$ cat src/rtl/direct_sound_fifo.sv
// One Direct Sound channel FIFO: packs 32-bit writes into word storage and
// plays them out one signed PCM byte per timer tick, little-endian.
module direct_sound_fifo #(
  parameter int unsigned DEPTH_WORDS   = 8,
  parameter int unsigned DMA_THRESHOLD = 4
) (
  input  logic                           clock,
  input  logic                           reset,
  input  logic                           fifo_clear,
  input  logic                           write_en,
  input  logic [1:0]                     write_strb,
  input  logic [31:0]                    write_data,
  input  logic                           timer_tick,
  output logic [7:0]                     sample,
  output logic                           sample_valid,
  output logic [$clog2(DEPTH_WORDS):0]   level,
  output logic                           dma_req,
  output logic                           overflow,
  output logic                           underflow
);

  localparam int unsigned PW = $clog2(DEPTH_WORDS);
  localparam int unsigned LW = PW + 1;

  logic [31:0]   mem [DEPTH_WORDS];
  logic [PW-1:0] wr_ptr;
  logic [PW-1:0] rd_ptr;
  logic [15:0]   staging;
  logic [31:0]   cur_word;
  logic [1:0]    byte_idx;
  logic          cur_valid;

  logic [31:0]   head;
  logic [31:0]   push_word;
  logic          push_req;
  logic          push_acc;
  logic          fifo_nonempty;
  logic          fifo_full;
  logic          prefetch;
  logic          reload;
  logic          pop;
  logic [LW-1:0] level_nxt;

  // Push/pop decisions for this cycle; a clear suppresses both.
  always_comb begin
    head          = mem[rd_ptr];
    push_word     = write_data;
    push_req      = 1'b0;
    fifo_nonempty = (level != '0);
    fifo_full     = (level == LW'(DEPTH_WORDS));
    prefetch      = !fifo_clear && !cur_valid && fifo_nonempty;
    reload        = !fifo_clear && timer_tick && cur_valid &&
                    (byte_idx == 2'd3) && fifo_nonempty;
    pop           = prefetch || reload;
    if (write_en && !fifo_clear) begin
      if (write_strb == 2'b11) begin
        push_req = 1'b1;
      end else if (write_strb == 2'b10) begin
        push_req  = 1'b1;
        push_word = {write_data[31:16], staging};
      end
    end
    push_acc  = push_req && (!fifo_full || pop);
    level_nxt = level + LW'(push_acc) - LW'(pop);
  end

  // Word storage; pointers and level carry the reset.
  always_ff @(posedge clock) begin
    if (push_acc) begin
      mem[wr_ptr] <= push_word;
    end
  end

  always_ff @(posedge clock or posedge reset) begin
    if (reset) begin
      wr_ptr       <= '0;
      rd_ptr       <= '0;
      level        <= '0;
      staging      <= '0;
      cur_word     <= '0;
      byte_idx     <= '0;
      cur_valid    <= 1'b0;
      sample       <= '0;
      sample_valid <= 1'b0;
      dma_req      <= 1'b0;
      overflow     <= 1'b0;
      underflow    <= 1'b0;
    end else if (fifo_clear) begin
      wr_ptr       <= '0;
      rd_ptr       <= '0;
      level        <= '0;
      staging      <= '0;
      cur_word     <= '0;
      byte_idx     <= '0;
      cur_valid    <= 1'b0;
      sample       <= '0;
      sample_valid <= 1'b0;
      dma_req      <= 1'b0;
      overflow     <= 1'b0;
      underflow    <= 1'b0;
    end else begin
      sample_valid <= 1'b0;
      underflow    <= 1'b0;
      overflow     <= push_req && !push_acc;
      dma_req      <= pop && (level_nxt <= LW'(DMA_THRESHOLD));
      level        <= level_nxt;
      if (write_en && write_strb == 2'b01) begin
        staging <= write_data[15:0];
      end
      if (push_acc) begin
        wr_ptr <= wr_ptr + PW'(1);
      end
      if (pop) begin
        rd_ptr <= rd_ptr + PW'(1);
      end
      // Play the current byte; on the last byte reload from the head or go idle.
      if (timer_tick) begin
        if (cur_valid) begin
          sample       <= cur_word[{byte_idx, 3'b000} +: 8];
          sample_valid <= 1'b1;
          byte_idx     <= byte_idx + 2'd1;
          if (byte_idx == 2'd3) begin
            if (reload) begin
              cur_word <= head;
            end else begin
              cur_valid <= 1'b0;
            end
          end
        end else begin
          underflow <= 1'b1;
        end
      end
      if (prefetch) begin
        cur_word  <= head;
        byte_idx  <= '0;
        cur_valid <= 1'b1;
      end
    end
  end

endmodule

$ cat config.mk
export PLATFORM = ihp-sg13g2
export DESIGN_NAME = direct_sound_fifo
export DESIGN_NICKNAME = d
export VERILOG_FILES = /design/src/rtl/direct_sound_fifo.sv
export SDC_FILE = /design/constraint.sdc
export NUM_CORES = 1
export LEC_CHECK = 0
export CORE_UTILIZATION = 40
export CTS_CLUSTER_DIAMETER = 40
export DETAILED_ROUTE_END_ITERATION = 8
export DONT_BUFFER_PORTS = 1
export SYNTH_ARGS = -nofsm -noshare
export SYNTH_HDL_FRONTEND = slang
export SYNTH_SLANG_ARGS = --single-unit
$ cat constraint.sdc
create_clock -name clock -period 2.3 [get_ports clock]
set_clock_uncertainty 0.15 [all_clocks]
set_input_delay 0.23 -clock clock [delete_from_list [all_inputs] [get_ports clock]]
set_output_delay 0.23 -clock clock [all_outputs]
set_load 0.02 [all_outputs]
After elaboration in Yosys (flattened, before gate mapping)
Memories as Yosys holds them, arrays and structs flattened.
Cells that the tools add are included.
{ "classes": {"add_sub_neg": 5, "magnitude_cmp": 1, "n_eq_ne": 5, "shift": 1, "muxes": 42, "reduce_logical": 30} }
{ "op_table": {"columns": ["cell", "n"], "rows": [
  ["$mux W32", 6],
  ["$mux W16", 5],
  ["$shiftx A32 B6 Y8", 1],
  ["$mux W8", 3],
  ["$mux W1", 19],
  ["$mux W3", 4],
  ["$reduce_bool A3 Y1", 4],
  ["$logic_and A1 B1 Y1", 11],
  ["$reduce_bool A2 Y1", 5],
  ["$mux W2", 4],
  ["$add A3 B1 Y3 const B", 2],
  ["$eq A2 B2 Y1 const B", 3],
  ["$add A4 B1 Y4", 1],
  ["$eq A4 B4 Y1 const B", 1],
  ["$le A4 B3 Y1 const B", 1],
  ["$logic_not A1 Y1", 4],
  ["$mux W4", 1],
  ["$reduce_and A2 Y1", 2],
  ["$reduce_and A4 Y1", 1],
  ["$reduce_bool A4 Y1", 1],
  ["$sub A4 B1 Y4", 1],
  ["$add A2 B1 Y2 const B", 1],
  ["$eq A2 B1 Y1 const B", 1],
  ["$logic_or A1 B1 Y1", 2]
]} }
{ "word_totals": {"ff_bits": 73, "ram_bits": 256, "input_bits": 39, "wordCells": 97, "n_memories": 1} }
{ "mem_list": {"columns": ["name", "words", "width", "rd", "rd_ports_with_merged_regs", "wr", "line", "rtl"], "rows": [
  ["mem", 8, 32, 1, 0, 1, "25", "logic [31:0] mem [DEPTH_WORDS];"]
]} }

Depth between registers and ports, before layout
Gate-level depths: netlist (run 1).
{ "logic_depth": {"depth_word": 13, "depth_mapped": 9, "mapped_depth_nobuf": 4} }

Least setup slack after synthesis (run 1)
Ideal clock, no wire load.
{ "synth_timing": {"path_kind": "flip-flop to flip-flop", "startpoint": "reg level[2]", "endpoint": "mem mem[0][2]", "setup_ps": 122, "arrival_ps": 1143, "required_time_ps": 2028, "setup_slack_ps": 885, "stages_incl_launch_ff": 9, "period_less_slack_ps": 1415, "path_cell_list": "dfrbpq_1 -> buf_16 -> nor3_2 -> nand4_1 -> buf_4 -> nand4_1 -> buf_8 -> buf_16 -> mux2_1"} }
{ "synth_between": {"elab_chain_cells": 7} }
{ "synth_lines": {"columns": ["element", "line", "rtl"], "rows": [
  ["start, declared", "16", "output logic [$clog2(DEPTH_WORDS):0] level,"],
  ["start signal, assigned", "106", "level <= level_nxt;"],
  ["$reduce_bool A4 Y1", "49", "fifo_nonempty = (level != '0);"],
  ["$logic_and A1 B1 Y1 (on tied branches)", "51, 53", null],
  ["$logic_or A1 B1 Y1", "54", "pop = prefetch || reload;"],
  ["$logic_or A1 B1 Y1 (*)", "63", "push_acc = push_req && (!fifo_full || pop);"],
  ["$logic_and A1 B1 Y1 (*)", "63", null],
  ["$mux W1 (*)", "69", "if (push_acc) begin"],
  ["$mux W1 (implied by the code) (*)", "70", "mem[wr_ptr] <= push_word;"],
  ["end, declared", "25", null]
]} }
Every way passes the cells marked *; elsewhere a longest branch is shown, timed or not.

Worst setup path after layout (run 1)
{ "layout_timing": {"startpoint": "reg byte_idx[0]", "endpoint": "reg level[3]"} }
{ "layout_between": {"elab_chain_cells": 9} }
{ "layout_lines": {"columns": ["element", "line", "rtl"], "rows": [
  ["start, declared", "30", "logic [1:0] byte_idx;"],
  ["start signal, assigned", "121", "byte_idx <= byte_idx + 2'd1;"],
  ["$eq A2 B2 Y1 (*)", "53", "(byte_idx == 2'd3) && fifo_nonempty;"],
  ["$logic_and A1 B1 Y1 (*)", "52", "reload = !fifo_clear && timer_tick && cur_valid &&"],
  ["$logic_and A1 B1 Y1 (*)", "53", null],
  ["$logic_or A1 B1 Y1 (*)", "54", null],
  ["$logic_or A1 B1 Y1", "63", null],
  ["$logic_and A1 B1 Y1", "63", null],
  ["$add A4 B1 Y4", "64", "level_nxt = level + LW'(push_acc) - LW'(pop);"],
  ["$sub A4 B1 Y4 (*)", "64", null],
  ["$mux W4 (*)", "88", "end else if (fifo_clear) begin"]
]} }
Marks and branches as above.
A chain may end at the register's enable or synchronous reset.

==> results.md, run 1 <==
* Drt first-iter violations at 391
* Fraction of power consumed by the clock network at between 40% and 50%
* Maximum vdd drop at around 12 mV
* Slack of the critical path at about 0.057 ns
* TritonCTS buffer count at between 90 and 100
* Post-Route WL at around 50000 um
* Critical Path Sink Type: register
* H-tree Lvls at 4
* Dpl ws at -0.0635 ns
* Clock sink count at between 300 and 400
* R2r endpoint: level[3]
* Post-synth top flop: dfrbpq_1
* Cells after Synth at ~1.1k
* Max-fanout violation count at 1
* FF-to-FF path depth at 8
* Gpl congestion at approximately 0.47
* Worst Path Max Fanout at 6
* Grt total ovfl at 0
* Pwr/cell area at between 500 and 600 nW/um^2
* Period minus WS final at between 2 and 2.5 ns
* CTS tree: built
* Via/cell ratio at approximately 5.9
* Min Hold Slack at around 0.047 ns
* First-pass GRT wire length at 77800 um
* Share of cells above drive strength 1 at a little under an eighth
* Max-cap violations at 0
* FF-to-FF Start: byte_idx[0]
* Final core occ at ~52%
* Avg Cell Area, Syn at between 20 and 30 um^2
* Startpoint class of the critical path: register
* Worst Path Required at ~2.4 ns
* # port buffers at 0
* Failing checks: max-fanout violations
* Initial core utilization at between 40% and 50%
* Largest net degree at the start of global routing at 71
* Vias post-DR at about 9.6k
* Most frequent cells in the layout: dfrbpq_1, mux2_1, tiehi, buf_16, dlygate4sd3_1
* R2R Setup Slk at 0.06 ns
* Die X-Extent at 304 um
* Most common cell after layout, fill and taps aside: dfrbpq_1
* Worst Hold Class: in -> async
* Max-slew headroom at 68.7%
* TAP cells at 0
* Number of synthesis warnings at 1
* Tightest Pin Transition at ~0.78 ns
* GRT Total Usage at roughly 7%
* Final hold vios at 0
* Status: finished, violations left
* Nets@finish at ~1.6k
* Setup Viol. Count Final at 0
* # DRC at 0
* DIE HEIGHT at about 300 um
* CP startpoint: byte_idx[0]
* Fmax at between 400 and 500 MHz
* Clock Latency Late Sink at 0.40 ns
* Combinational share of power at between 10 and 15%
* # fillers at between 3k and 4k
* Psw at between 3 and 4 mW
* FP Rows at 70
* CTS root buf: buf_8
* Arrival time worst endpoint at 2.37 ns
* Vias in the first global route at around 11k
* Period utilization at between 90 and 100%
* Max Buffers Root-to-Sink at 3
* Crit Path Category: reg -> reg
* Mapped Area at approximately 29000 um^2
* Inserted Diodes at 0
* Initial antenna violation count at 0
* FF+latch count, synth at 329
* Area grow syn2layout at 26.5%
* Count of pins over their slew limit at 0
* I/O pin cnt at 55
* Die area at around 92000 um^2
* Dpl hpwl at ~34000 um
* Sw Share at approximately 18%
* Pint at about 17 mW
* Drt first pass iters at 4
* Yosys cell types at 34
* Worst-path clk slew at about 0.02 ns
* Static Leak at 2480 nW
* Post-synthesis sequential area ratio at between 50 and 60%
* WL/cell at between 30 and 40 um
* Antenna Nets Post-Route at 0
* Flop pwr share at between 40% and 50%
* Core area at slightly above 70000 um^2
==> power by group through the flow <==
stage                     combinational, mW  sequential [mW]  clock [mW]
after floorplan                        1.76             8.90           0
after global placement                 2.02             9.01           0
after detailed placement               2.03             9.02           0
after CTS                              2.28             8.97        9.38
after global routing                   2.45             9.02        9.67
final                                  2.28             8.96        9.34
==> layout make-up <==
class | count | area (um^2) | share of cell area [%]
Tie cell | 256 | 1860 | 5.08
Clock buffer | 114 | 4890 | 13.4
Timing Repair Buffer | 225 | 2740 | 7.49
Sequential cell | 329 | 16100 | 44.0
Inverter | 10 | 54.4 | 0.149
Multi-Input combinational cell | 647 | 10700 | 29.2
Clock inverter | 39 | 272 | 0.744
==> Yosys cell counts, drive strengths merged (2+ instances only) <==
cell | instances | area (um^2)
inv | 10 | 54.4
nand3b | 2 | 25.4
nor4 | 4 | 43.5
buf | 118 | 2090
xnor2 | 2 | 29.0
and2 | 3 | 27.2
mux2 | 308 | 5590
nand2b | 36 | 327
nand4 | 7 | 76.2
nor3 | 7 | 70.8
o21ai | 38 | 345
dfrbpq | 329 | 16100
nor2 | 19 | 145
nand3 | 9 | 81.6
a21oi | 30 | 272
nand2 | 90 | 653
nor2b | 4 | 36.3
a21o | 4 | 50.8
a221oi | 3 | 43.5
and3 | 2 | 25.4
mux4 | 72 | 2740
a22oi | 2 | 21.7
==> metal layers <==
layer	routed length, um	global-route usage, %	vias to the layer above
Metal1	-	-	5021
Metal2	25700	16.6	4435
Metal3	24300	12.5	114
Metal4	725	0.00920	0
Metal5	0	0	-
==> stage by stage <==
step           total power, mW  instance area (um^2)  std cells  setup TNS (ns)
2_1_floorplan             10.7                 30800       1360               0
3_3_place_gp              11.0                 29800       1358       -0.000387
3_5_place_dp              11.1                 29800       1358           -1.25
4_1_cts                   20.6                 36500       1608               0
5_1_grt                   21.1                 36600       1620       -0.000412
6_report                  20.6                 36600       1620               0
==> registers in the layout, summed over array words and instances, names as in the netlist <==
signal	flops
wr_ptr	3
mem	256
underflow	1
staging	16
byte_idx	2
sample_valid	1
cur_valid	1
rd_ptr	3
dma_req	1
level	4
overflow	1
cur_word	32
sample	8
==> worst max-delay path: stages, from the launching register on <==
cell           delay, ns
dfrbpq_1            0.23
nand3_1             0.12
buf_2               0.13
a21o_1              0.12
dlygate4sd3_1       0.42
o21ai_1             0.10
dlygate4sd3_1       0.39
nand3_1             0.08
dlygate4sd3_1       0.39
==> how the worst max path moves through the flow <==
stage / end
finish: level[3]
global placement: mem[2][31]
floorplan: byte_idx[0]
detailed placement: mem[2][2]
CTS: mem[6][24]
global route: level[3]
==> cell families after synthesis <==
kind of cell,count (synthesis),synth area share (%)
simple gates,187,5.40
buf+inv,128,7.40
other cells,1,0.0251
flops,329,55.7
compound gates,77,2.53
xor+xnor,3,0.150
mux,380,28.8
==> timing repair <==
| item | in CTS | in global routing |
|---|---|---|
| endpoints found under the setup margin | 28 | 45 |
| pin swaps | 1 | 2 |
| endpoints found under the hold margin | 201 | 0 |
| setup buffers | 3 | 11 |
| hold buffers | 94 | 0 |
| gates resized for setup | 0 | 1 |
No activity file was read; power rests on OpenSTA's default activity.
==> run 2, diff against run 1 <==
CORE_UTILIZATION = 53   (was 40)
PLACE_DENSITY = 0.71   (was not set)
==> run 2 against run 1 <==
Compared with the run above: the run still ends with max-fanout violations unresolved; largest cell class unchanged; flip-flop and latch count unchanged; sequential power hardly changed; critical path type is now in -> reg; clock power is 17% lower; final area decreased by 4.8%; largest power group is now sequential cells; die area down 22%; critical endpoint is now mem[5][1]; critical path depth down 2; global-route usage grew 1.6 points; non-clock buffer count fell by 35.
==> results.md, run 2 (synthesis gave the netlist of run 1 again) <==
* Most common cell after layout, fill and taps aside: dfrbpq_1
* Gpl congestion at 0.453 (-3.8%)
* # port buffers at 0 (unchanged)
* Worst-path clk slew at 0.02 ns (about the same)
* Max-slew headroom at 77.0% (+8.3 points)
* Core area at 53800 um^2 (-24%)
* CP startpoint: fifo_clear
* Antenna Nets Post-Route at 0 (unchanged)
* Total placed cells including tap cells at 1362 (+0.29%)
* Worst Path Max Fanout at 8 (+2)
* Vias in the first global route at 10.1k (-4.3%)
* Period minus WS final at 2.12 ns (-0.119 ns)
* Startpoint class of the critical path: input pin
* Flip-flop count of the largest register after layout at 256 (unchanged)
* Max-cap violations at 0 (unchanged)
* Post-route Metal2 wirelength at 25500 um (-0.71%)
* Hold EP: level[0]
* Fmax at 471 MHz (+5.6%)
* Period utilization at 92.3% (-5.2 points)
* TritonCTS buffer count at 80 (-16%)
* Drt first-iter violations at 355 (-9.2%)
* Max-fanout violation count at 1 (unchanged)
* Crit Path Category: in -> reg
* Final core occ at 64.8% (+13 points)
* Setup total negative slack at 0 ns (unchanged)
* Nets@finish at 1553 (-3.1%)
* Routed wl Metal3 at 22700 um (-6.8%)
* Worst Path Required at 2.41 ns (-0.02 ns)
* Tightest Pin Transition at 0.576 ns (-0.208 ns)
* Inserted Diodes at 0 (unchanged)
* H-tree Lvls at 4 (unchanged)
* Initial core utilization at 53.8% (+13 points)
* Die area at 72200 um^2 (-22%)
* Worst Hold Class: in -> reg
* First-pass GRT wire length at 73800 um (-5.1%)
* Critical Path Sink Type: register
* Hold Startpoint: timer_tick
* Drt first pass iters at 6 (+2)
* Pwr/cell area at 542 nW/um^2 (-3.6%)
* Metal4 WL at 1020 um (+41%)
* Share of cells above drive strength 1 at 9.14% (-2.2 points)
* Die X-Extent at 269 um (-12%)
* DIE HEIGHT at 269 um (-12%)
* Grt total ovfl at 0 (unchanged)
* Dpl hpwl at 34200 um (-0.48%)
* Status: finished, violations left
* RSZ-0062 raised after global routing: no
* # fillers at 2341 (-35%)
* Final Instance Count excl. Fillers at 1554 (-4.1%)
* TAP cells at 0 (unchanged)
* R2r endpoint: mem[5][1]
* Max Buffers Root-to-Sink at 3 (unchanged)
* Largest Register: mem
* Area grow syn2layout at 20.4%
* Initial antenna violation count at 0 (unchanged)
* Failing checks: max-fanout violations
* FF-to-FF Start: byte_idx[1]
* Clock sink count at 329 (unchanged)
* Biggest registers after layout: mem (256), cur_word (32), staging (16)
* CTS root buf: buf_8
* R2R Setup Slk at 0.31 ns (+0.25 ns)
* GRT Total Usage at 8.78% (+1.6 points)
* Hold Path Stages at 4
* FP Rows at 61 (-13%)
* # DRC at 0 (unchanged)
* CTS tree: built
* FF-to-FF path depth at 6 (-2)
* Maximum vdd drop at 12.6 mV (+1.8%)
* Setup Viol. Count Final at 0 (unchanged)
* Vias post-DR at 9367 (-2.1%)
* Slack of the critical path at 0.176 ns (+0.119 ns)
* Arrival time worst endpoint at 2.24 ns (-0.13 ns)
* I/O pin cnt at 55 (unchanged)
* Post-Route WL at 49200 um (-3.0%)
* Static Leak at 1480 nW (-40%)
* Largest net degree at the start of global routing at 77 (+8.5%)
* WL/cell at 31.6 um (+1.1%)
* Most frequent cells in the layout: dfrbpq_1, mux2_1, tiehi, buf_1, nand2_1
* Clock Latency Late Sink at 0.40 ns (about the same)
* Via/cell ratio at 6.03 (+2.0%)
* Top routing layer used: Metal4
* Count of pins over their slew limit at 0 (unchanged)
* Dpl ws at 0.113 ns (+0.177 ns)
* Final hold vios at 0 (unchanged)
run 2: routing by layer:
metal	vias up	track usage (%)
Metal1	4906	-
Metal2	4288	21.0
Metal3	173	14.6
Metal4	0	0.101
Metal5	-	0
run 2: layout make-up:
cell class	instances	area [um^2]	share of cell area, %
repair buffers	190	1950	5.58
inverters	10	54.4	0.156
clock inverters	30	221	0.635
clock buffers	92	3980	11.4
multi-input cells	647	10700	30.6
flip-flops and latches	329	16100	46.3
tie cells	256	1860	5.33
run 2: what timing repair did:
action | 4_1_cts | 5_1_grt
resized for setup | 0 | 0
hold endpoints to repair | 205 | 0
hold buffers | 47 | 0
endpoints found under the setup margin | 0 | 51
setup buffers | 0 | 10
run 2: worst max path at each step:
stage | endpoint | slack, ns | cells after the start
CTS | mem[0][2] | 0.04 | 6
floorplan | byte_idx[0] | 0.44 | 1
global route | mem[5][1] | 0.11 | 6
detailed placement | mem[0][2] | 0.11 | 6
global placement | mem[6][25] | 0.24 | 5
finish | mem[5][1] | 0.18 | 6
run 2: stage by stage:
stage / power [mW] / hold slack, ns / area [um^2]
2_1_floorplan: 10.7 / 0.127 / 30800
3_3_place_gp: 11.0 / 0.132 / 29700
3_5_place_dp: 11.1 / 0.137 / 29700
4_1_cts: 18.9 / 0.000908 / 34700
5_1_grt: 19.4 / 0.0166 / 34800
6_report: 18.9 / 0.0553 / 34800
run 2: worst max-delay path: stages:
cell and delay [ns]:
dlygate4sd3_1 0.43, nand3b_1 0.34, nor2_2 0.24, nand4_1 0.48, buf_1 0.33, mux2_1 0.19
run 2: power by group:
| part | internal, mW | switching [mW] |
|---|---|---|
| Combinational | 1.27 | 0.867 |
| Clock | 5.58 | 2.21 |
| Sequential | 8.69 | 0.273 |
| Total | 15.5 | 3.35 |
==> run 3, diff against run 2 <==
REMOVE_ABC_BUFFERS = 1   (was not set)
==> run 3 against run 2 <==
Compared with the run above: the flow still finishes with violations (max-fanout violations); worst setup slack improved by 0.0080 ns; core utilization rose by 1.1 points; clock power rose by 14%; routed wire length rose by 4.2%; fmax rose by 0.38%; critical endpoint is now mem[5][15].
==> results.md, run 3 (synthesis gave the netlist of run 1 again) <==
* Startpoint class of the critical path: input pin
* Vias post-DR at 9436 (+0.74%)
* Min Hold Slack at 0.0337 ns (-0.0216 ns)
* TritonCTS buffer count at 82 (+2.5%)
* # resized after CTS at 0 (unchanged)
* Initial core utilization at 53.8% (unchanged)
* Most frequent cells in the layout: dfrbpq_1, mux2_1, tiehi, buf_16, buf_1
* # port buffers at 0 (unchanged)
* Tightest Pin Transition at 0.944 ns (+0.368 ns)
* Period utilization at 92.0% (-0.35 points)
* Dpl cell area at 29800 um^2 (+0.33%)
* Status: finished, violations left
* Static Leak at 1470 nW (-0.53%)
* TAP cells at 0 (unchanged)
* Gpl congestion at 0.452 (-0.31%)
* Pwr/cell area at 564 nW/um^2 (+4.0%)
* Count of pins over their slew limit at 0 (unchanged)
* Psw at 3.54 mW (+5.8%)
* Drt first-iter violations at 474 (+34%)
* # DRC at 0 (unchanged)
* Final Cell Area at 35400 um^2 (+1.6%)
* Arrival time worst endpoint at 2.24 ns (about the same)
* Max-cap violations at 0 (unchanged)
* RSZ-0062 raised after global routing: no
* Dpl hpwl at 35000 um (+2.2%)
* Final core occ at 65.8% (+1.1 points)
* GRT Total Usage at 9.22% (+0.45 points)
* CTS root buf: buf_8
* Pint at 16.4 mW (+5.7%)
* Period minus WS final at 2.12 ns (-0.00799 ns)
* Largest net degree at the start of global routing at 77 (unchanged)
* Post-Route WL at 51200 um (+4.2%)
* R2R Setup Slk at 0.23 ns (-0.08 ns)
* Core area at 53800 um^2 (unchanged)
* WL/cell at 33.0 um (+4.2%)
* Worst Path Required at 2.43 ns (+0.02 ns)
* Initial antenna violation count at 0 (unchanged)
* Vias in the first global route at 10.2k (+0.91%)
* Combinational share of power at 10.7% (-0.6 points)
* Clock Latency Late Sink at 0.40 ns (about the same)
* Final hold vios at 0 (unchanged)
* Worst-path clk slew at 0.02 ns (about the same)
* Nets@finish at 1537 (-1.0%)
* Worst Path Max Fanout at 8 (unchanged)
* DIE HEIGHT at 269 um (unchanged)
* Largest Register: mem
* Register area at 16100 um^2 (unchanged)
* I/O pin cnt at 55 (unchanged)
* Final Instance Count excl. Fillers at 1554 (unchanged)
* Crit Path Category: in -> reg
* Critical Path Sink Type: register
* First-pass GRT wire length at 77300 um (+4.7%)
* Setup Viol. Count Final at 0 (unchanged)
* Slack of the critical path at 0.184 ns (+0.00799 ns)
* Max Buffers Root-to-Sink at 3 (unchanged)
* H-tree Lvls at 4 (unchanged)
* Dpl ws at 0.145 ns (+0.0311 ns)
* Clock sink count at 329 (unchanged)
* Flip-flop count of the largest register after layout at 256 (unchanged)
* Total placed cells including tap cells at 1359 (-0.22%)
* FF-to-FF path depth at 6 (unchanged)
* Drt first pass iters at 4 (-2)
* Fmax at 473 MHz (+0.38%)
* Sw Share at 17.7% (about the same)
* R2r endpoint: mem[1][22]
* Share of cells above drive strength 1 at 10.9% (+1.7 points)
* Via/cell ratio at 6.07 (+0.74%)
* Area grow syn2layout at 22.4%
* Die area at 72200 um^2 (unchanged)
* Max-slew headroom at 62.4% (-15 points)
* Fraction of power consumed by the clock network at 44.3% (+3.0 points)
* Flop pwr share at 45.0% (-2.4 points)
* Die X-Extent at 269 um (unchanged)
* Inserted Diodes at 0 (unchanged)
* # fillers at 2263 (-3.3%)
* Maximum vdd drop at 20.3 mV (+61%)
* FF-to-FF Start: byte_idx[0]
* Area occupied by multi-input gates at 10700 um^2 (unchanged)
* FP Rows at 61 (unchanged)
* Most common cell after layout, fill and taps aside: dfrbpq_1
* Grt total ovfl at 0 (unchanged)
* Biggest registers after layout: mem (256), cur_word (32), staging (16)
* Failing checks: max-fanout violations
* Antenna Nets Post-Route at 0 (unchanged)
* CTS tree: built
* Worst Hold Class: in -> async
* Max-fanout violation count at 1 (unchanged)
## run 3: cell types whose count changed in the layout (fill, tap and decap cells not counted)
cell           previous run  this run
buf_1                   114        93
buf_16                   83        97
buf_8                    12        19
buf_2                    18        24
dlygate4sd3_1            47        41
inv_2                    11        16
buf_4                     8         4
inv_4                     7         6
## run 3: critical path, cell delays in order
cell	delay, ns
dlygate4sd3_1	0.42
nand3b_1	0.18
nor2_2	0.15
nand4_1	0.76
buf_4	0.26
buf_8	0.11
mux2_1	0.14
## run 3: timing repair
action,CTS,global route
setup buffers,0,0
hold endpoints to repair,201,0
hold buffers,41,0
## run 3: metrics by stage
step	setup TNS, ns	total power [mW]
2_1_floorplan	-173.53	10.8
3_5_place_dp	0	11.0
5_1_grt	0	20.4
4_1_cts	0	20.0
6_report	0	20.0
3_3_place_gp	0	11.0
## run 3: power groups by stage
stage,Sequential [mW],Clock [mW],Combinational [mW]
6_report,8.98,8.85,2.13
5_1_grt,9.03,9.13,2.29
4_1_cts,8.98,8.87,2.13
3_5_place_dp,9.03,0,2.02
3_3_place_gp,9.02,0,2.00
2_1_floorplan,9.07,0,1.70
## run 3: how the worst max path moves through the flow
stage,start,endpoint,slack [ns],cells after the start
floorplan,byte_idx[0],rd_ptr[1],-1.31,4
global placement,fifo_clear,mem[5][26],0.22,6
detailed placement,fifo_clear,mem[5][7],0.14,6
CTS,fifo_clear,mem[5][15],0.14,7
global route,fifo_clear,mem[5][15],0.01,7
finish,fifo_clear,mem[5][15],0.18,7
## run 3: area by class of cell
cell class	instances	share of cell area, %
clock buffer	106	13.0
inverter	10	0.154
clock inverter	34	0.697
sequential	329	45.5
tie	256	5.25
multi-input combinational	647	30.1
timing repair buffer	172	5.24
## run 3: layer usage
layer / global-route usage, % / part of all wire (%) / vias to the layer above / routed length (um)
Metal5: 0 / 0.070 / - / 36
Metal4: 0.0714 / 1.5 / 2 / 783
Metal3: 15.1 / 45 / 119 / 23200
Metal2: 22.4 / 53 / 4426 / 27200
Metal1: - / - / 4889 / -
